## config.mk

```make
export PLATFORM = asap7
export DESIGN_NAME = material_brush_painter
export DESIGN_NICKNAME = d
export VERILOG_FILES = /design/src/rtl/brush_pkg.sv /design/src/rtl/brush_cell_iterator.sv /design/src/rtl/material_brush_painter.sv
export SDC_FILE = /design/constraint.sdc
export NUM_CORES = 1
export LEC_CHECK = 0
export BUFFER_PORTS_ARGS = -buffer_cell BUFx2_ASAP7_75t_R
export CORE_AREA = 1 1 8.7 16.5
export CORNER = TC
export CTS_CLUSTER_DIAMETER = 8
export DETAILED_ROUTE_END_ITERATION = 6
export DIE_AREA = 0 0 9.7 17.5
export HOLD_SLACK_MARGIN = 10.0
export PLACE_DENSITY_LB_ADDON = 0.15
export SKIP_CTS_REPAIR_TIMING = 1
export SLEW_MARGIN = 40
export SYNTH_ARGS = -nofsm -noshare
export SYNTH_HDL_FRONTEND = slang
export SYNTH_SLANG_ARGS = --single-unit
```

## constraint.sdc

```tcl
# times in ps, capacitances in fF
create_clock -name clk_i -period 1578 [get_ports clk_i]
set_input_delay 315.6 -clock clk_i [delete_from_list [all_inputs] [get_ports clk_i]]
set_output_delay 315.6 -clock clk_i [all_outputs]
set_load 5 [all_outputs]
```

## src/rtl/brush_pkg.sv

```systemverilog
// brush_pkg: shared state encoding and constants for the material brush painter
package brush_pkg;
  typedef enum logic [1:0] {IDLE, PAINT, REARM} state_t;
  localparam int BRUSH_CNT_WIDTH = 4;
  localparam int MATERIAL_RESET = 1;
endpackage

```

## src/rtl/brush_cell_iterator.sv

```systemverilog
// brush_cell_iterator: walks the brush square row-major, clips to screen, forms VRAM addresses
module brush_cell_iterator
  import brush_pkg::*;
#(
  parameter int COLUMNS    = 640,
  parameter int ROWS       = 400,
  parameter int ADDR_WIDTH = $clog2(COLUMNS * ROWS),
  parameter int XW         = $clog2(COLUMNS),
  parameter int YW         = $clog2(ROWS)
) (
  input  logic                       clk,
  input  logic                       rst_n,
  input  logic                       start,
  input  logic [XW-1:0]              cx,
  input  logic [YW-1:0]              cy,
  input  logic [BRUSH_CNT_WIDTH-1:0] size,
  output logic                       cell_valid,
  output logic                       cell_in_bounds,
  output logic [ADDR_WIDTH-1:0]      cell_address,
  output logic                       last
);
  localparam logic [BRUSH_CNT_WIDTH-1:0] ONE = 1;
  localparam logic [XW:0] XLIM = COLUMNS[XW:0];
  localparam logic [YW:0] YLIM = ROWS[YW:0];
  localparam logic [ADDR_WIDTH-1:0] COLS_A = COLUMNS[ADDR_WIDTH-1:0];
  logic signed [XW:0] x0, x;
  logic signed [YW:0] y0, y;
  logic [BRUSH_CNT_WIDTH-1:0] s, dx, dy, sm1;
  logic [XW:0] half_x;
  logic [YW:0] half_y;
  logic [ADDR_WIDTH-1:0] xu, yu;
  assign half_x = {{(XW + 2 - BRUSH_CNT_WIDTH){1'b0}}, size[BRUSH_CNT_WIDTH-1:1]};
  assign half_y = {{(YW + 2 - BRUSH_CNT_WIDTH){1'b0}}, size[BRUSH_CNT_WIDTH-1:1]};
  assign sm1 = s - ONE;
  assign x = x0 + $signed({{(XW + 1 - BRUSH_CNT_WIDTH){1'b0}}, dx});
  assign y = y0 + $signed({{(YW + 1 - BRUSH_CNT_WIDTH){1'b0}}, dy});
  assign xu = {{(ADDR_WIDTH - XW){1'b0}}, x[XW-1:0]};
  assign yu = {{(ADDR_WIDTH - YW){1'b0}}, y[YW-1:0]};
  assign cell_in_bounds = !x[XW] && !y[YW] && $unsigned(x) < XLIM && $unsigned(y) < YLIM;
  assign cell_address = cell_in_bounds ? yu * COLS_A + xu : '0;
  assign last = cell_valid && dx == sm1 && dy == sm1;
  // latch origin and size on start, then step dx fastest until the far corner
  always_ff @(posedge clk or negedge rst_n)
    if (!rst_n) begin
      cell_valid <= 1'b0;
      x0 <= '0;
      y0 <= '0;
      s <= ONE;
      dx <= '0;
      dy <= '0;
    end else if (start) begin
      cell_valid <= 1'b1;
      x0 <= $signed({1'b0, cx}) - $signed(half_x);
      y0 <= $signed({1'b0, cy}) - $signed(half_y);
      s <= size;
      dx <= '0;
      dy <= '0;
    end else if (cell_valid) begin
      dx <= dx == sm1 ? '0 : dx + ONE;
      dy <= dx == sm1 ? dy + ONE : dy;
      cell_valid <= !last;
    end
endmodule

```

## src/rtl/material_brush_painter.sv

```systemverilog
// material_brush_painter: square material brush stamping with VRAM write arbitration
module material_brush_painter
  import brush_pkg::*;
#(
  parameter int COLUMNS    = 640,
  parameter int ROWS       = 400,
  parameter int DATA_WIDTH = 2,
  parameter int BRUSH_MAX  = 7,
  parameter int ADDR_WIDTH = $clog2(COLUMNS * ROWS)
) (
  input  logic                        clk_i,
  input  logic                        reset_i,
  input  logic                        draw_en_i,
  input  logic                        type_next_i,
  input  logic                        size_up_i,
  input  logic                        size_down_i,
  input  logic [$clog2(COLUMNS)-1:0]  mouse_x_i,
  input  logic [$clog2(ROWS)-1:0]     mouse_y_i,
  input  logic [ADDR_WIDTH-1:0]       gst_wr_address_i,
  input  logic [DATA_WIDTH-1:0]       gst_wr_data_i,
  input  logic                        gst_wr_en_i,
  output logic                        gst_stall_o,
  output logic [ADDR_WIDTH-1:0]       vram_wr_address_o,
  output logic [DATA_WIDTH-1:0]       vram_wr_data_o,
  output logic                        vram_wr_en_o,
  output logic [DATA_WIDTH-1:0]       material_o,
  output logic [BRUSH_CNT_WIDTH-1:0]  brush_size_o,
  output logic                        busy_o
);
  localparam logic [BRUSH_CNT_WIDTH-1:0] SMAX = BRUSH_MAX[BRUSH_CNT_WIDTH-1:0];
  localparam logic [BRUSH_CNT_WIDTH-1:0] ONE = 1;
  state_t state;
  logic start, last, cell_valid, cell_in_bounds;
  logic [ADDR_WIDTH-1:0] cell_address;
  logic [DATA_WIDTH-1:0] mat_l;
  assign start = state == IDLE && draw_en_i;
  assign gst_stall_o = state != IDLE;
  assign busy_o = state != IDLE;
  brush_cell_iterator #(
    .COLUMNS(COLUMNS),
    .ROWS(ROWS),
    .ADDR_WIDTH(ADDR_WIDTH)
  ) u_iter (
    .clk(clk_i),
    .rst_n(reset_i),
    .start(start),
    .cx(mouse_x_i),
    .cy(mouse_y_i),
    .size(brush_size_o),
    .cell_valid(cell_valid),
    .cell_in_bounds(cell_in_bounds),
    .cell_address(cell_address),
    .last(last)
  );
  // stroke sequencing: IDLE -> PAINT for S*S cells -> one REARM slot -> IDLE
  always_ff @(posedge clk_i or negedge reset_i)
    if (!reset_i) state <= IDLE;
    else state <= start ? PAINT : (state == PAINT && last) ? REARM : state == REARM ? IDLE : state;
  // user-adjustable material (wrapping) and brush side (saturating)
  always_ff @(posedge clk_i or negedge reset_i)
    if (!reset_i) begin
      material_o <= MATERIAL_RESET[DATA_WIDTH-1:0];
      brush_size_o <= ONE;
    end else begin
      material_o <= material_o + {{(DATA_WIDTH - 1){1'b0}}, type_next_i};
      brush_size_o <= (size_up_i && !size_down_i && brush_size_o < SMAX) ? brush_size_o + ONE :
                      (size_down_i && !size_up_i && brush_size_o > ONE) ? brush_size_o - ONE : brush_size_o;
    end
  // stroke keeps the material it started with
  always_ff @(posedge clk_i or negedge reset_i)
    if (!reset_i) mat_l <= '0;
    else if (start) mat_l <= material_o;
  // registered VRAM port: game-state passthrough when idle, brush cells while painting
  always_ff @(posedge clk_i or negedge reset_i)
    if (!reset_i) begin
      vram_wr_en_o <= 1'b0;
      vram_wr_address_o <= '0;
      vram_wr_data_o <= '0;
    end else begin
      vram_wr_en_o <= state == IDLE ? gst_wr_en_i : state == PAINT && cell_valid && cell_in_bounds;
      vram_wr_address_o <= state == IDLE ? gst_wr_address_i : cell_address;
      vram_wr_data_o <= state == IDLE ? gst_wr_data_i : mat_l;
    end
endmodule

```

## asap7_excerpts/config.mk

```make
# Some lines of asap7/config.mk
# A value set with ?= is a default, which the design's own settings replace.
export DONT_USE_CELLS          = *x1p*_ASAP7* *xp*_ASAP7*
export DONT_USE_CELLS          += SDF* ICG*
export IO_PLACER_H             ?= M4
export IO_PLACER_V             ?= M5
export PLACE_DENSITY ?= 0.60
export MIN_ROUTING_LAYER       ?= M2
export MIN_CLK_ROUTING_LAYER   ?= M4
export MAX_ROUTING_LAYER       ?= M7
```

## asap7_excerpts/tech.lef

```lef
# Some lines of asap7/lef/asap7_tech_1x_201209.lef
LAYER M1
  TYPE ROUTING ;
  DIRECTION VERTICAL ;
  PITCH 0.036 ;
  WIDTH 0.018 ;
END M1
LAYER M2
  TYPE ROUTING ;
  DIRECTION HORIZONTAL ;
  WIDTH 0.018 ;
  PITCH 0.045 0.036 ;
END M2
LAYER M3
  TYPE ROUTING ;
  DIRECTION VERTICAL ;
  PITCH 0.036 ;
  WIDTH 0.018 ;
END M3
LAYER M4
  TYPE ROUTING ;
  DIRECTION HORIZONTAL ;
  PITCH 0.048 ;
  WIDTH 0.024 ;
END M4
LAYER M5
  TYPE ROUTING ;
  DIRECTION VERTICAL ;
  PITCH 0.048 ;
  WIDTH 0.024 ;
END M5
LAYER M6
  TYPE ROUTING ;
  DIRECTION HORIZONTAL ;
  PITCH 0.064 ;
  WIDTH 0.032 ;
END M6
LAYER M7
  TYPE ROUTING ;
  DIRECTION VERTICAL ;
  PITCH 0.064 ;
  WIDTH 0.032 ;
  TYPE ROUTING ;
  DIRECTION VERTICAL ;
END M7
# Some lines of asap7/lef/asap7sc7p5t_28_R_1x_220121a.lef
SITE asap7sc7p5t
  CLASS CORE ;
  SIZE 0.054 BY 0.270 ;
END asap7sc7p5t
```

## asap7_excerpts/setRC.tcl

```tcl
# Some lines of asap7/setRC.tcl
# Resistance in kohm and capacitance in fF, per um of wire. Final timing uses extracted values instead.
set_layer_rc -layer M2 -resistance 4.62311E-02 -capacitance 1.84542E-01
set_layer_rc -layer M3 -resistance 3.63251E-02 -capacitance 1.53955E-01
set_layer_rc -layer M4 -resistance 2.03083E-02 -capacitance 1.89434E-01
set_layer_rc -layer M5 -resistance 1.93005E-02 -capacitance 1.71593E-01
set_layer_rc -layer M6 -resistance 1.18619E-02 -capacitance 1.76146E-01
set_layer_rc -layer M7 -resistance 1.25311E-02 -capacitance 1.47030E-01
set_wire_rc -signal -resistance 3.23151E-02 -capacitance 1.73323E-01
set_wire_rc -clock -resistance 5.13971E-02 -capacitance 1.44549E-01
```

## asap7_excerpts/cells.lib

```liberty
/* An excerpt, not the whole library; the values are those that the flow read. It holds, for a
   selection of cell families, the type with the most instances after synthesis of run 1. It also
   covers part of the worst setup path after synthesis of run 1. Delay tables are given for some
   arcs of that path, cut to the rows and columns near its slews and loads. Where several tables fit
   an arc's edges, the slowest sets its delay; tables that set no delay on this path are left out.
   Further tables are examples, with their first few index points only. All files have the units and
   conditions of the first. Other cells, attributes and tables are omitted. */
/* asap7/lib/NLDM/asap7sc7p5t_AO_RVT_TT_nldm_211120.lib.gz */
library (asap7sc7p5t_AO_RVT_TT_nldm_211120) {
  delay_model : table_lookup;
  capacitive_load_unit (1,ff);
  leakage_power_unit : "1pW";
  time_unit : "1ps";
  voltage_unit : "1V";
  nom_temperature : 25;
  nom_voltage : 0.7;
  operating_conditions (PVT_0P7V_25C) {
    process : 1;
    temperature : 25;
    voltage : 0.7;
  }
  lu_table_template (delay_template_7x7_x1) {
    variable_1 : input_net_transition;
    variable_2 : total_output_net_capacitance;
  }
  power_lut_template (power_template_7x7_x1) {
    variable_1 : input_transition_time;
    variable_2 : total_output_net_capacitance;
  }
  cell (AO21x1_ASAP7_75t_R) {
    area : 0.08748;
    leakage_power () {
      value : 121.333;
    }
    pin (Y) {
      direction : output;
      function : "(A1 * A2) + (B)";
      internal_power () {
        related_pin : "B";
        when : "(!A1 * !A2)";
        rise_power (power_template_7x7_x1) {
          index_1 ("5, 10, 20");
          index_2 ("0.72, 1.44, 2.88");
          values ( \
            "0.101072, 0.105126, 0.108445", \
            "0.096912, 0.100737, 0.104178", \
            "0.092836, 0.0960597, 0.100402" \
          );
        }
      }
    }
    pin (A1) {
      direction : input;
      capacitance : 0.556025;
      rise_capacitance : 0.556025;
      fall_capacitance : 0.547479;
    }
    pin (A2) {
      direction : input;
      capacitance : 0.57002;
      rise_capacitance : 0.57002;
      fall_capacitance : 0.56961;
    }
    pin (B) {
      direction : input;
      capacitance : 0.570737;
      rise_capacitance : 0.56451;
      fall_capacitance : 0.570737;
    }
  }
  cell (AO221x1_ASAP7_75t_R) {
    area : 0.1458;
    pin (Y) {
      direction : output;
      function : "(A1 * A2) + (B1 * B2) + (C)";
      timing () {
        related_pin : "C";
        timing_sense : positive_unate;
        timing_type : combinational;
        when : "(A1 * !A2 * !B1 * !B2)";
        cell_rise (delay_template_7x7_x1) {
          index_1 ("10, 20, 40");
          index_2 ("0.72, 1.44");
          values ( \
            "19.5392, 22.7839", \
            "22.9005, 26.1287", \
            "28.5142, 31.8007" \
          );
        }
      }
    }
    pin (A1) {
      direction : input;
      capacitance : 0.47191;
      rise_capacitance : 0.464921;
      fall_capacitance : 0.47191;
    }
    pin (A2) {
      direction : input;
      capacitance : 0.437606;
      rise_capacitance : 0.435392;
      fall_capacitance : 0.437606;
    }
    pin (B1) {
      direction : input;
      capacitance : 0.517836;
      rise_capacitance : 0.517645;
      fall_capacitance : 0.517836;
    }
    pin (B2) {
      direction : input;
      capacitance : 0.484954;
      rise_capacitance : 0.484954;
      fall_capacitance : 0.479405;
    }
    pin (C) {
      direction : input;
      capacitance : 0.481658;
      rise_capacitance : 0.475252;
      fall_capacitance : 0.481658;
    }
  }
}
/* asap7/lib/NLDM/asap7sc7p5t_INVBUF_RVT_TT_nldm_220122.lib.gz */
library (asap7sc7p5t_INVBUF_RVT_TT_nldm_211120) {
  lu_table_template (delay_template_7x7_x1) {
    variable_1 : input_net_transition;
    variable_2 : total_output_net_capacitance;
  }
  cell (BUFx2_ASAP7_75t_R) {
    area : 0.0729;
    pin (Y) {
      direction : output;
      function : "A";
      timing () {
        related_pin : "A";
        timing_sense : positive_unate;
        timing_type : combinational;
        cell_rise (delay_template_7x7_x1) {
          index_1 ("5, 10");
          index_2 ("1.44, 2.88, 5.76");
          values ( \
            "17.1391, 20.4947, 26.5415", \
            "18.9382, 22.2233, 28.3809" \
          );
        }
      }
    }
    pin (A) {
      direction : input;
      capacitance : 0.534279;
      rise_capacitance : 0.534279;
      fall_capacitance : 0.53423;
    }
  }
  cell (INVx1_ASAP7_75t_R) {
    area : 0.04374;
    leakage_power () {
      value : 51.1588;
    }
    pin (Y) {
      direction : output;
      function : "!A";
      timing () {
        related_pin : "A";
        timing_sense : negative_unate;
        timing_type : combinational;
        cell_fall (delay_template_7x7_x1) {
          index_1 ("40, 80");
          index_2 ("0.72, 1.44, 2.88, 5.76");
          values ( \
            "13.269, 17.8226, 24.5832, 35.049", \
            "17.3575, 23.7179, 33.1966, 47.1425" \
          );
        }
      }
    }
    pin (A) {
      direction : input;
      capacitance : 0.619928;
      rise_capacitance : 0.619928;
      fall_capacitance : 0.619647;
    }
  }
}
/* asap7/lib/NLDM/asap7sc7p5t_OA_RVT_TT_nldm_211120.lib.gz */
library (asap7sc7p5t_OA_RVT_TT_nldm_211120) {
  lu_table_template (delay_template_7x7_x1) {
    variable_1 : input_net_transition;
    variable_2 : total_output_net_capacitance;
  }
  cell (OA21x2_ASAP7_75t_R) {
    area : 0.10206;
    pin (Y) {
      direction : output;
      function : "(A1 * B) + (A2 * B)";
      timing () {
        related_pin : "B";
        timing_sense : positive_unate;
        timing_type : combinational;
        when : "(A1 * !A2)";
        cell_rise (delay_template_7x7_x1) {
          index_1 ("20, 40");
          index_2 ("1.44, 2.88");
          values ( \
            "25.2324, 28.9025", \
            "29.2952, 33.0099" \
          );
        }
      }
    }
    pin (A1) {
      direction : input;
      capacitance : 0.554684;
      rise_capacitance : 0.547145;
      fall_capacitance : 0.554684;
    }
    pin (A2) {
      direction : input;
      capacitance : 0.584891;
      rise_capacitance : 0.583924;
      fall_capacitance : 0.584891;
    }
    pin (B) {
      direction : input;
      capacitance : 0.572654;
      rise_capacitance : 0.572654;
      fall_capacitance : 0.565111;
    }
  }
}
/* asap7/lib/NLDM/asap7sc7p5t_SEQ_RVT_TT_nldm_220123.lib */
library (asap7sc7p5t_SEQ_RVT_TT_nldm_220123) {
  lu_table_template (delay_template_7x7) {
    variable_1 : input_net_transition;
    variable_2 : total_output_net_capacitance;
  }
  power_lut_template (passive_power_template_7x1) {
    variable_1 : input_transition_time;
  }
  cell (DFFASRHQNx1_ASAP7_75t_R) {
    area : 0.37908;
    leakage_power () {
      value : 288.555;
    }
    pin (QN) {
      direction : output;
      function : "IQN";
      timing () {
        related_pin : "CLK";
        timing_sense : non_unate;
        timing_type : rising_edge;
        cell_rise (delay_template_7x7) {
          index_1 ("5, 10");
          index_2 ("2.88, 5.76, 11.52");
          values ( \
            "65.0016, 79.1087, 103.387", \
            "66.7304, 80.8384, 105.117" \
          );
        }
      }
    }
    pin (CLK) {
      direction : input;
      capacitance : 0.462899;
      rise_capacitance : 0.462899;
      fall_capacitance : 0.461096;
      internal_power () {
        when : "(!D * !RESETN * !SETN * !QN)";
        rise_power (passive_power_template_7x1) {
          index_1 ("5, 10, 20");
          values ( \
            "0.267014, 0.264108, 0.259228" \
          );
        }
      }
    }
    pin (D) {
      direction : input;
      capacitance : 0.561679;
      rise_capacitance : 0.561679;
      fall_capacitance : 0.558755;
    }
    pin (RESETN) {
      direction : input;
      capacitance : 0.73979;
      rise_capacitance : 0.73979;
      fall_capacitance : 0.737324;
    }
    pin (SETN) {
      direction : input;
      capacitance : 1.07945;
      rise_capacitance : 1.07724;
      fall_capacitance : 1.07945;
    }
    ff (IQN,IQNN) {
      clear : "!SETN";
      clocked_on : "CLK";
      next_state : "!D";
      preset : "!RESETN";
    }
  }
}
/* asap7/lib/NLDM/asap7sc7p5t_SIMPLE_RVT_TT_nldm_211120.lib.gz */
library (asap7sc7p5t_SIMPLE_RVT_TT_nldm_211120) {
  lu_table_template (delay_template_7x7_x1) {
    variable_1 : input_net_transition;
    variable_2 : total_output_net_capacitance;
  }
  cell (FAx1_ASAP7_75t_R) {
    area : 0.20412;
    pin (CON) {
      direction : output;
      function : "(!A * !B) + (!A * !CI) + (!B * !CI)";
      timing () {
        related_pin : "CI";
        timing_sense : negative_unate;
        timing_type : combinational;
        when : "(!A * B)";
        cell_rise (delay_template_7x7_x1) {
          index_1 ("20, 40");
          index_2 ("2.88, 5.76");
          values ( \
            "40.3977, 63.193", \
            "47.0042, 69.6555" \
          );
        }
      }
    }
    pin (SN) {
      direction : output;
      function : "(A * B * !CI) + (A * !B * CI) + (!A * B * CI) + (!A * !B * !CI)";
    }
    pin (A) {
      direction : input;
      capacitance : 1.82696;
      rise_capacitance : 1.82329;
      fall_capacitance : 1.82696;
    }
    pin (B) {
      direction : input;
      capacitance : 1.99671;
      rise_capacitance : 1.99586;
      fall_capacitance : 1.99671;
    }
    pin (CI) {
      direction : input;
      capacitance : 1.49446;
      rise_capacitance : 1.4923;
      fall_capacitance : 1.49446;
    }
  }
  cell (NOR2x1_ASAP7_75t_R) {
    area : 0.08748;
    pin (Y) {
      direction : output;
      function : "(!A * !B)";
      timing () {
        related_pin : "A";
        timing_sense : negative_unate;
        timing_type : combinational;
        cell_fall (delay_template_7x7_x1) {
          index_1 ("40, 80");
          index_2 ("0.72, 1.44, 2.88");
          values ( \
            "18.1092, 21.9899, 28.065", \
            "24.4864, 29.4085, 37.7984" \
          );
        }
      }
    }
    pin (A) {
      direction : input;
      capacitance : 1.00136;
      rise_capacitance : 0.963743;
      fall_capacitance : 1.00136;
    }
    pin (B) {
      direction : input;
      capacitance : 1.01718;
      rise_capacitance : 1.01718;
      fall_capacitance : 1.01471;
    }
  }
}
```

* Use of the excerpt's cells after synthesis of run 1
** Instances and area
- DFFASRHQNx1 :: number 65, area 24.640 um^2
- INVx1 :: number 65, area 2.843 um^2
- AO21x1 :: number 52, area 4.549 um^2
- BUFx2 :: number 28, area 2.041 um^2
- NOR2x1 :: number 24, area 2.100 um^2
- OA21x2 :: number 19, area 1.939 um^2
- FAx1 :: number 12, area 2.449 um^2
- AO221x1 :: number 7, area 1.021 um^2
- types not in the excerpt (32) :: number 278, area 31.857 um^2
- all cells :: number 550, area 73.439 um^2

* Slew, load and delay along the worst setup path after synthesis of run 1
No wires, ideal clock.
** Launch
- Kind :: reg2reg
- Launch clock arrival :: 0.0 ps
** Arc by arc
- DFFASRHQNx1 :: pins CLK to QN, transitions rise to rise, input slew 0.0 ps, output load 4.72 fF, arc delay 72.3 ps, arrival at the output 72.3 ps
- NOR2x1 :: pins A to Y, transitions rise to fall, input slew 54.6 ps, output load 1.49 fF, arc delay 25.0 ps, arrival at the output 97.2 ps
- FAx1 :: pins CI to CON, transitions fall to rise, input slew 25.6 ps, output load 4.38 fF, arc delay 54.1 ps, arrival at the output 151.3 ps
- FAx1 :: pins CI to SN, transitions rise to fall, input slew 94.1 ps, output load 4.27 fF, arc delay 131.3 ps, arrival at the output 282.6 ps
- INVx1 :: pins A to Y, transitions fall to rise, input slew 98.1 ps, output load 1.54 fF, arc delay 31.2 ps, arrival at the output 313.9 ps
- OA21x2 :: pins B to Y, transitions rise to rise, input slew 36.7 ps, output load 1.06 fF, arc delay 27.6 ps, arrival at the output 341.5 ps
- OR2x2 :: pins B to Y, transitions rise to rise, input slew 12.3 ps, output load 0.53 fF, arc delay 18.2 ps, arrival at the output 359.7 ps
- BUFx2 :: pins A to Y, transitions rise to rise, input slew 7.8 ps, output load 3.77 fF, arc delay 23.3 ps, arrival at the output 383.0 ps
- FAx1 :: pins B to CON, transitions rise to fall, input slew 20.5 ps, output load 0.62 fF, arc delay 20.0 ps, arrival at the output 403.0 ps
- INVx1 :: pins A to Y, transitions fall to rise, input slew 25.0 ps, output load 2.59 fF, arc delay 21.7 ps, arrival at the output 424.7 ps
- FAx1 :: pins B to SN, transitions rise to rise, input slew 28.1 ps, output load 1.59 fF, arc delay 55.9 ps, arrival at the output 480.6 ps
- INVx1 :: pins A to Y, transitions rise to fall, input slew 58.0 ps, output load 1.87 fF, arc delay 22.8 ps, arrival at the output 503.5 ps
- NOR3x1 :: pins A to Y, transitions fall to rise, input slew 25.6 ps, output load 4.27 fF, arc delay 29.4 ps, arrival at the output 532.8 ps
- AND3x1 :: pins C to Y, transitions rise to rise, input slew 46.0 ps, output load 0.86 fF, arc delay 30.4 ps, arrival at the output 563.2 ps
- AND5x1 :: pins C to Y, transitions rise to rise, input slew 14.6 ps, output load 0.48 fF, arc delay 39.4 ps, arrival at the output 602.7 ps
- AO221x1 :: pins C to Y, transitions rise to rise, input slew 14.7 ps, output load 0.56 fF, arc delay 20.4 ps, arrival at the output 623.1 ps
** At the end point
- Arrival time :: 623.1 ps
- Required time :: 1556.6 ps
- Slack :: 933.5 ps

==> results of run 1 <==
==> cell usage in the layout (no fill, tap or decap), types with 4 or more instances in the layout <==
cell type    synthesis  final
BUFx2               28     75
INVx1               65     65
DFFASRHQNx1         65     65
TIEHIx1              1     65
AO21x1              52     52
XNOR2x2             37     37
AND3x1              36     36
NAND2x1             30     30
AND2x2              25     25
NOR2x1              24     24
OA21x2              19     19
OR3x1               19     19
OR2x2               16     16
AOI21x1             16     16
XOR2x2              12     12
OAI21x1             12     12
FAx1                12     12
OA211x2             11     11
BUFx4                0      9
OR4x1                7      7
AND4x1               7      7
AO221x1              7      7
MAJx2                6      6
AO32x1               6      6
NOR3x1               4      4
AND5x1               4      4
==> through the flow <==
step	util	area, µm²	std cells	power (mW)	setup slack [ps]
2_1_floorplan	-	76.2	614	0.0683	933
3_3_place_gp	0.699	82.5	772	0.0756	915
3_5_place_dp	0.706	83.3	776	0.0762	900
4_1_cts	0.720	85.0	792	0.110	899
5_1_grt	0.720	85.0	792	0.113	870
6_report	0.720	85.0	792	0.109	903
==> kinds of logic (layout without fill, tap and decap cells) <==
kind of cell / after synthesis / after routing / synth area share
AND/OR/NAND/NOR: 177 / 177 / 0.223
XOR/XNOR: 49 / 49 / 0.107
adder cells (fa/ha/maj): 18 / 18 / 0.0441
AO/OA/AOI/OAI: 142 / 142 / 0.215
other: 1 / 65 / 0.000596
buffers and inverters: 98 / 162 / 0.0752
flip-flops: 65 / 65 / 0.336
==> power by group through the flow <==
| stage | combinational, mW | sequential (mW) | clock (mW) |
|---|---|---|---|
| floorplan | 0.0261 | 0.0422 | 0 |
| global placement | 0.0308 | 0.0448 | 0 |
| detailed placement | 0.0314 | 0.0448 | 0 |
| CTS | 0.0315 | 0.0437 | 0.0345 |
| global route | 0.0328 | 0.0440 | 0.0359 |
| finish | 0.0313 | 0.0437 | 0.0341 |
==> cell type report <==
type | instances | share of cell area
inverters | 66 | 0.0342
multi-input cells | 386 | 0.509
clock buffers | 11 | 0.0141
well taps | 114 | 0.0391
clock inverters | 5 | 0.00549
tie cells | 65 | 0.0335
repair buffers | 80 | 0.0748
flip-flops and latches | 65 | 0.290
==> worst register-to-register path, stage by stage, from the launching register on <==
cell         delay (ps)
DFFASRHQNx1          82
NOR2x1               27
FAx1                 59
FAx1                143
INVx1                39
OA21x2               30
OR2x2                26
FAx1                 21
INVx1                23
FAx1                 58
INVx1                24
NOR3x1               32
AND3x1               33
AND5x1               41
AO221x1              22
==> worst paths after layout <==
kind                                from               endpoint  slack, ps  cells past startpoint
hold reg to reg            u_iter.x0[10]          u_iter.x0[10]         59                      1
hold / removal             u_iter.x0[10]          u_iter.x0[10]         59                      1
setup / recovery            u_iter.dy[0]  vram_wr_address_o[17]        903                     14
min in group asynchronous        reset_i      vram_wr_data_o[1]        268                      2
setup reg to reg            u_iter.dy[0]  vram_wr_address_o[17]        903                     14
max in group asynchronous        reset_i           u_iter.y0[1]       1201                      4
==> registers in the layout, summed over array words and instances (netlist names), 4 cells and up <==
register / flops
brush_size_o: 4
u_iter.x0: 11
u_iter.dy: 4
u_iter.dx: 4
u_iter.s: 4
u_iter.y0: 10
vram_wr_address_o: 18
==> metal layers <==
layer  GRT usage  wire length [µm]  share of wire
M5        0.0271                32          0.025
M3         0.206               674           0.53
M6             0                 0              0
M7             0                 0              0
M4        0.0269               105          0.083
M2         0.199               457           0.36
==> summary.log, run 1 <==
[timing] slew at the pin closest to its max-slew limit 162 ps
[clock_network] clock-pin slew reported for the worst setup and hold paths after clock tree synthesis 22 ps
[timing] total negative slack 0 ps
[power] power density relative to cell area 1280 nW/µm²
[clock_network] clock latency at the later pin of the worst-skew pair 64 ps
[critical_path] CP dominant cell by count FAx1
[detailed_routing] drt initial violations 111
[floorplan] # IOs 75
[critical_path] Top delay family on crit path adder cells
[logic_synthesis] dominant cells by area after synthesis DFFASRHQNx1 34%, XNOR2x2 8.1%, AO21x1 6.2%
[place] count of buffers from port buffering 74
[critical_path] sort of element at the end of the critical path flop
[status] status complete, no violations
[grt] pin count of the biggest net entering global routing 36
[logic_synthesis] async set-or-reset flop fraction in the synthesized netlist 1.00
[clock_network] H-Tree Depth 3
[clock_network] root buffer selected by CTS BUFx4
[power] worst vdd ir 0.490 mV
[finish] diode insertion count for antenna repair 0
[floorplan] initial core utilization 0.622
[detailed_routing] drt pass-1 iters 4
[detailed_routing] DRC violation count after routing 0
[power] Sw Share 0.374
[place] placer's final routability congestion estimate 0.533
[timing] final number of setup-violating endpoints 0
[logic_synthesis] per-instance average area after synthesis 0.134 µm²
[critical_path] slowest cell delay on critical path 143 ps
[power] share of power burned in the clock network 0.313
[grt] first-pass GRT wire length 2130 µm
[critical_path] WP data arrival 720 ps
[grt] vias in the first global route 4787
[logic_synthesis] number of instances in the synthesized netlist 550
[finish] combined area of the multi-input logic cells 43.2 µm²
[logic_synthesis] most used standard cells in the synthesized netlist 65 x DFFASRHQNx1, 65 x INVx1, 52 x AO21x1, 37 x XNOR2x2, 36 x AND3x1
[critical_path] worst path bufs/invs 3
[detailed_routing] vias per inst 6.51
[critical_path] slowest cell on the critical path FAx1
[detailed_routing] Antenna Nets Post-Route 0
[logic_synthesis] count of unique library cells instantiated by Yosys 40
[detailed_routing] routed wire length per instance 1.60 µm
[logic_synthesis] combined area of all synthesized cells 73.4 µm²
[power] part of the total power dissipated in sequential elements 0.400
[flow_run] total of max-cap violations 0
[power] switching power of the nets 0.0408 mW
[timing] endpoints failing hold 0
[critical_path] critical path required time 1623 ps
[min_path] type of the most critical hold path flop to flop
[timing] tightest slew margin relative to the limit 0.493
[finish] area used by sequential logic in the layout 24.6 µm²
[timing] Layout Skew 5.46 ps
[finish] Net count, final 731
[critical_path] CP Max Fanout 6
[critical_path] critical setup path kind flop to flop
[timing] unrepaired setup endpoints after global routing false
[finish] area growth from synthesis to final layout 15.7%
[logic_synthesis] Warnings, synthesis 1
[place] post-DP HPWL 1030 µm
[floorplan] number of cell rows 57
[critical_path] crit start category flop
[floorplan] floorplan die area 170 µm²
[timing] shortest clock period the worst path allows after layout 675 ps
[detailed_routing] total wire length after detailed routing 1270 µm
[clock_network] clock sinks 65
[floorplan] die height 17.5 µm
[logic_synthesis] Seq/Total Area, Yosys 0.336
[clock_network] Inserted Clock Buffers 9
[timing] worst slack on hold paths 59.1 ps
[timing] Max Fclk 1480 MHz
[logic_synthesis] Synth top area share 0.336
[logic_synthesis] primary flip-flop cell chosen by synthesis mapping DFFASRHQNx1
[floorplan] floorplan core area 118 µm²
[timing] total count of max-transition violations in the final report 0
[timing] Period Utilization, post-route 0.428
[floorplan] die boundary width 9.70 µm
[finish] share of layout cells above drive strength 1 0.341
[critical_path] crit-path cells NOR2x1, FAx1, FAx1, INVx1, OA21x2, OR2x2, FAx1, INVx1, FAx1, INVx1, NOR3x1, AND3x1, AND5x1, AO221x1
[detailed_routing] vias post-DR 5156
[power] Int Power 0.0682 mW
[grt] GRT Overall Usage 0.0943
[power] leakage power 77.4 nW
[clock_network] CTS tree done
[logic_synthesis] #FFs+latches synth 65
[power] share of power burned in combinational logic 0.287
[clock_network] Bufs on Longest Clock Path 2
[logic_synthesis] Synth area leader DFFASRHQNx1
[grt] total congestion overflow 0
[finish] layout filler cell count 684
No activity file was read; power rests on OpenSTA's default activity.
==> inputs of run 2 (changes only) <==
--- a/config.mk
+++ b/config.mk
@@ -6,11 +6,11 @@
 export NUM_CORES = 1
 export LEC_CHECK = 0
 export BUFFER_PORTS_ARGS = -buffer_cell BUFx2_ASAP7_75t_R
-export CORE_AREA = 1 1 8.7 16.5
+export CORE_AREA = 1 1 9 17.1
 export CORNER = TC
 export CTS_CLUSTER_DIAMETER = 8
 export DETAILED_ROUTE_END_ITERATION = 6
-export DIE_AREA = 0 0 9.7 17.5
+export DIE_AREA = 0 0 10 18.1
 export HOLD_SLACK_MARGIN = 10.0
 export PLACE_DENSITY_LB_ADDON = 0.15
 export SKIP_CTS_REPAIR_TIMING = 1
==> constraint.sdc (replaced) <==
# times in ps, capacitances in fF
create_clock -name clk_i -period 630 [get_ports clk_i]
set_input_delay 126 -clock clk_i [delete_from_list [all_inputs] [get_ports clk_i]]
set_output_delay 126 -clock clk_i [all_outputs]
set_load 5 [all_outputs]
==> summary.log, run 2 (synthesis results as in run 1) <==
[clock_network] H-Tree Depth 3
[grt] pin count of the biggest net entering global routing 38
[detailed_routing] Antenna Nets Post-Route 0
[timing] slew at the pin closest to its max-slew limit 134 ps
[clock_network] CTS tree done
[power] total power after layout 0.272 mW
[grt] global routing M3 resource utilization 0.200
[finish] most frequent standard cell in the layout excluding fill and tap cells BUFx2
[critical_path] WP data arrival 649 ps
[timing] worst slack on hold paths 60.0 ps
[place] placer's final routability congestion estimate 0.540
[clock_network] clock latency at the later pin of the worst-skew pair 63 ps
[grt] vias in the first global route 4950
[timing] tightest slew margin relative to the limit 0.583
[clock_network] Bufs on Longest Clock Path 2
[critical_path] sort of element at the end of the critical path flop
[power] leakage power 78.6 nW
[finish] Net count, final 740
[detailed_routing] vias post-DR 5202
[power] worst vdd ir 1.02 mV
[finish] diode insertion count for antenna repair 0
[detailed_routing] routed wire length per instance 1.61 µm
[detailed_routing] drt pass-1 iters 4
[grt] first-pass GRT wire length 2190 µm
[floorplan] floorplan die area 181 µm²
[finish] commonest cells after routing, fill and taps aside 74 x BUFx2, 65 x INVx1, 65 x DFFASRHQNx1, 65 x TIEHIx1, 52 x AO21x1
[timing] Max Fclk 1660 MHz
[finish] area growth from synthesis to final layout 16.2%
[timing] total negative slack 0 ps
[timing] total count of max-transition violations in the final report 0
[floorplan] number of cell rows 59
[finish] share of layout cells above drive strength 1 0.348
[finish] largest registers vram_wr_address_o x18, u_iter.x0 x11, u_iter.y0 x10
[clock_network] root buffer selected by CTS BUFx4
[detailed_routing] total wire length after detailed routing 1300 µm
[clock_network] clock-pin slew reported for the worst setup and hold paths after clock tree synthesis 25 ps
[floorplan] initial core utilization 0.581
[detailed_routing] vias per inst 6.47
[floorplan] die height 18.1 µm
[detailed_routing] DRC violation count after routing 0
[finish] max FFs per register 18
[clock_network] clock sinks 65
[timing] final number of setup-violating endpoints 0
[critical_path] crit start category flop
[status] status complete, no violations
[grt] M4 routing resource usage after global routing 0.0286
[timing] endpoints failing hold 0
[floorplan] die boundary width 10 µm
[place] count of buffers from port buffering 74
[timing] unrepaired setup endpoints after global routing false
[critical_path] critical path required time 675 ps
[grt] most crowded layer after global routing M3
[finish] Biggest register vram_wr_address_o
[place] post-DP HPWL 1030 µm
[critical_path] critical setup path kind flop to flop
[floorplan] # IOs 75
[clock_network] Inserted Clock Buffers 9
[critical_path] CP Max Fanout 5
[flow_run] total of max-cap violations 0
[finish] layout filler cell count 739
[detailed_routing] drt initial violations 115
[grt] GRT Overall Usage 0.0923
[grt] GR Util M2 0.195
[min_path] type of the most critical hold path flop to flop
[timing] Layout Skew 5.02 ps
[power] power density relative to cell area 3190 nW/µm²
[grt] total congestion overflow 0
[timing] shortest clock period the worst path allows after layout 604 ps
[timing] Period Utilization, post-route 0.958
[floorplan] floorplan core area 126 µm²
run 2: final timing paths:
| check | startpoint | to | slack (ps) | cells past startpoint |
|---|---|---|---|---|
| min in group asynchronous | reset_i | brush_size_o[1] | 77 | 1 |
| max in group asynchronous | reset_i | material_o[0] | 418 | 2 |
| hold / removal | u_iter.x0[10] | u_iter.x0[10] | 60 | 1 |
| hold reg to reg | u_iter.x0[10] | u_iter.x0[10] | 60 | 1 |
| setup reg to reg | u_iter.x0[0] | vram_wr_address_o[17] | 26 | 15 |
| setup / recovery | u_iter.x0[0] | vram_wr_address_o[17] | 26 | 15 |
run 2: layout make-up:
class                   count  area [µm²]  share of cell area
repair buffers             89        6.71              0.0786
clock inverters             5       0.481             0.00564
well taps                 118        3.44              0.0403
flip-flops and latches     65        24.6               0.289
tie cells                  65        2.84              0.0333
clock buffers              10        1.12              0.0132
inverters                  66        2.90              0.0340
multi-input cells         386        43.2               0.506
run 2: through the flow:
step | util | cell area [µm²] | instances | setup slack (ps)
4_1_cts | 0.674 | 85.3 | 803 | 20.4
2_1_floorplan | - | 76.3 | 614 | -5.72
6_report | 0.675 | 85.4 | 804 | 26.3
3_3_place_gp | 0.662 | 83.7 | 788 | 35.8
5_1_grt | 0.675 | 85.4 | 804 | 8.80
3_5_place_dp | 0.662 | 83.7 | 788 | 20.6
run 2: layer usage:
layer	routed length, µm	share of wire	vias to the layer above
M7	0	0	-
M5	32	0.025	0
M6	0	0	0
M1	-	-	2045
M2	452	0.35	2878
M4	112	0.086	32
M3	697	0.54	247
run 2: power by group:
part	internal, mW	switching [mW]	leakage, nW
combinational	0.0349	0.0430	65.2
sequential	0.0969	0.0127	11.4
clock	0.0367	0.0477	1.97
run 2: worst max-delay path, cell delays in order (launching register included):
cell,delay [ps]
DFFASRHQNx1,74
OR2x2,34
FAx1,35
INVx1,19
MAJx2,31
MAJx2,34
OR4x1,51
OA21x2,30
AO21x1,27
FAx1,46
OAI21x1,25
AO222x2,52
NOR3x1,32
AND3x1,35
AND5x1,39
AO221x1,21
==> inputs of run 3 (changes only) <==
--- a/config.mk
+++ b/config.mk
@@ -5,7 +5,7 @@
 export SDC_FILE = /design/constraint.sdc
 export NUM_CORES = 1
 export LEC_CHECK = 0
-export BUFFER_PORTS_ARGS = -buffer_cell BUFx2_ASAP7_75t_R
+export BUFFER_PORTS_ARGS = -buffer_cell BUFx3_ASAP7_75t_R
 export CORE_AREA = 1 1 9 17.1
 export CORNER = TC
 export CTS_CLUSTER_DIAMETER = 8
==> summary.log, run 3 (synthesis results as in run 1) <==
[finish] max FFs per register 18
[floorplan] floorplan die area 181 µm²
[critical_path] critical path required time 675 ps
[finish] share of layout cells above drive strength 1 0.349
[status] status complete, no violations
[clock_network] clock-pin slew reported for the worst setup and hold paths after clock tree synthesis 24 ps
[finish] area of all placed cells without fillers 87.0 µm²
[timing] worst slack on hold paths 58.3 ps
[place] area post-placement 85.3 µm²
[critical_path] CP dominant cell by count FAx1
[finish] largest registers vram_wr_address_o x18, u_iter.x0 x11, u_iter.y0 x10
[power] power density relative to cell area 3230 nW/µm²
[finish] Post-Layout Cell Count 805
[critical_path] sort of element at the end of the critical path flop
[finish] Biggest register vram_wr_address_o
[place] count of buffers from port buffering 74
[power] worst vdd ir 1.31 mV
[detailed_routing] vias per inst 6.38
[min_path] type of the most critical hold path primary input to async pin
[timing] slew at the pin closest to its max-slew limit 119 ps
[timing] total count of max-transition violations in the final report 0
[grt] first-pass GRT wire length 2190 µm
[detailed_routing] Antenna Nets Post-Route 0
[floorplan] floorplan core area 126 µm²
[critical_path] critical setup path kind flop to flop
[detailed_routing] DRC violation count after routing 0
[timing] Max Fclk 1660 MHz
[floorplan] number of cell rows 59
[timing] final number of setup-violating endpoints 0
[floorplan] initial core utilization 0.581
[critical_path] slowest cell delay on critical path 76 ps
[critical_path] crit start category flop
[timing] shortest clock period the worst path allows after layout 604 ps
[timing] total negative slack 0 ps
[detailed_routing] drt initial violations 97
[critical_path] worst path bufs/invs 3
[timing] unrepaired setup endpoints after global routing false
[detailed_routing] total wire length after detailed routing 1280 µm
[timing] Layout Skew 4.49 ps
[finish] area used by sequential logic in the layout 24.6 µm²
[grt] GRT Overall Usage 0.0916
[clock_network] Bufs on Longest Clock Path 2
[clock_network] clock sinks 65
[grt] pin count of the biggest net entering global routing 36
[timing] Period Utilization, post-route 0.959
[finish] Net count, final 740
[timing] tightest slew margin relative to the limit 0.627
[place] placer's final routability congestion estimate 0.537
[finish] diode insertion count for antenna repair 0
[clock_network] Inserted Clock Buffers 9
[clock_network] CTS tree done
[finish] area growth from synthesis to final layout 18.5%
[critical_path] Top delay family on crit path adder cells
[finish] layout filler cell count 704
[timing] endpoints failing hold 0
[grt] total congestion overflow 0
[clock_network] clock latency at the later pin of the worst-skew pair 63 ps
[finish] commonest cells after routing, fill and taps aside 87 x BUFx3, 65 x INVx1, 65 x DFFASRHQNx1, 65 x TIEHIx1, 52 x AO21x1
[detailed_routing] drt pass-1 iters 4
[finish] most frequent standard cell in the layout excluding fill and tap cells BUFx3
[critical_path] reg-to-reg slack, setup 26 ps
[detailed_routing] vias post-DR 5133
[power] leakage power 82.8 nW
[place] setup slack at placement 25.4 ps
[clock_network] root buffer selected by CTS BUFx4
[finish] combined area of the multi-input logic cells 43.2 µm²
[critical_path] crit-path cells INVx1, FAx1, FAx1, XNOR2x2, XOR2x2, XNOR2x2, OR2x2, FAx1, INVx1, FAx1, INVx1, NOR3x1, AND3x1, AND5x1, AO221x1
[critical_path] CP Max Fanout 6
[critical_path] slowest cell on the critical path DFFASRHQNx1
[place] number of placed instances, taps included 789
[grt] vias in the first global route 4959
[floorplan] die height 18.1 µm
[flow_run] total of max-cap violations 0
[timing] crit path setup slack, layout 26.1 ps
[critical_path] WP data arrival 649 ps
[clock_network] H-Tree Depth 3
[detailed_routing] routed wire length per instance 1.58 µm
[place] post-DP HPWL 1020 µm
[floorplan] # IOs 75
[floorplan] die boundary width 10 µm
-- run 3: area by class of cell --
cell class | count | share of cell area
clock buffer | 10 | 0.0129
sequential | 65 | 0.283
inverter | 66 | 0.0333
clock inverter | 6 | 0.00704
multi-input combinational | 386 | 0.497
timing repair buffer | 89 | 0.0948
tie | 65 | 0.0327
tap | 118 | 0.0395
-- run 3: path summary, 6_finish.rpt --
check	cells past startpoint	to	startpoint
worst max-delay path	15	vram_wr_address_o[17]	u_iter.dy[1]
worst min-delay path	1	brush_size_o[2]	reset_i
worst max register to register	15	vram_wr_address_o[17]	u_iter.dy[1]
worst min register to register	1	u_iter.y0[9]	u_iter.y0[9]
max in group asynchronous	2	vram_wr_address_o[14]	reset_i
min in group clk_i	1	u_iter.y0[9]	u_iter.y0[9]
-- run 3: stage by stage --
| step | power [mW] | utilization |
|---|---|---|
| 2_1_floorplan | 0.171 | - |
| 3_3_place_gp | 0.194 | 0.670 |
| 3_5_place_dp | 0.195 | 0.675 |
| 4_1_cts | 0.283 | 0.688 |
| 5_1_grt | 0.291 | 0.688 |
| 6_report | 0.282 | 0.688 |
-- run 3: where the power goes --
| part | switching, mW | total [mW] | internal (mW) |
|---|---|---|---|
| clock | 0.0512 | 0.0892 | 0.0381 |
| combinational | 0.0434 | 0.0831 | 0.0397 |
| sequential | 0.0123 | 0.109 | 0.0968 |
-- run 3: routing by layer --
metal	wire (µm)	up-vias	GRT usage
M7	0	-	0
M6	0	0	0
M5	32	0	0.0268
M4	111	35	0.0259
M3	687	243	0.199
M2	443	2809	0.193
M1	-	2046	-
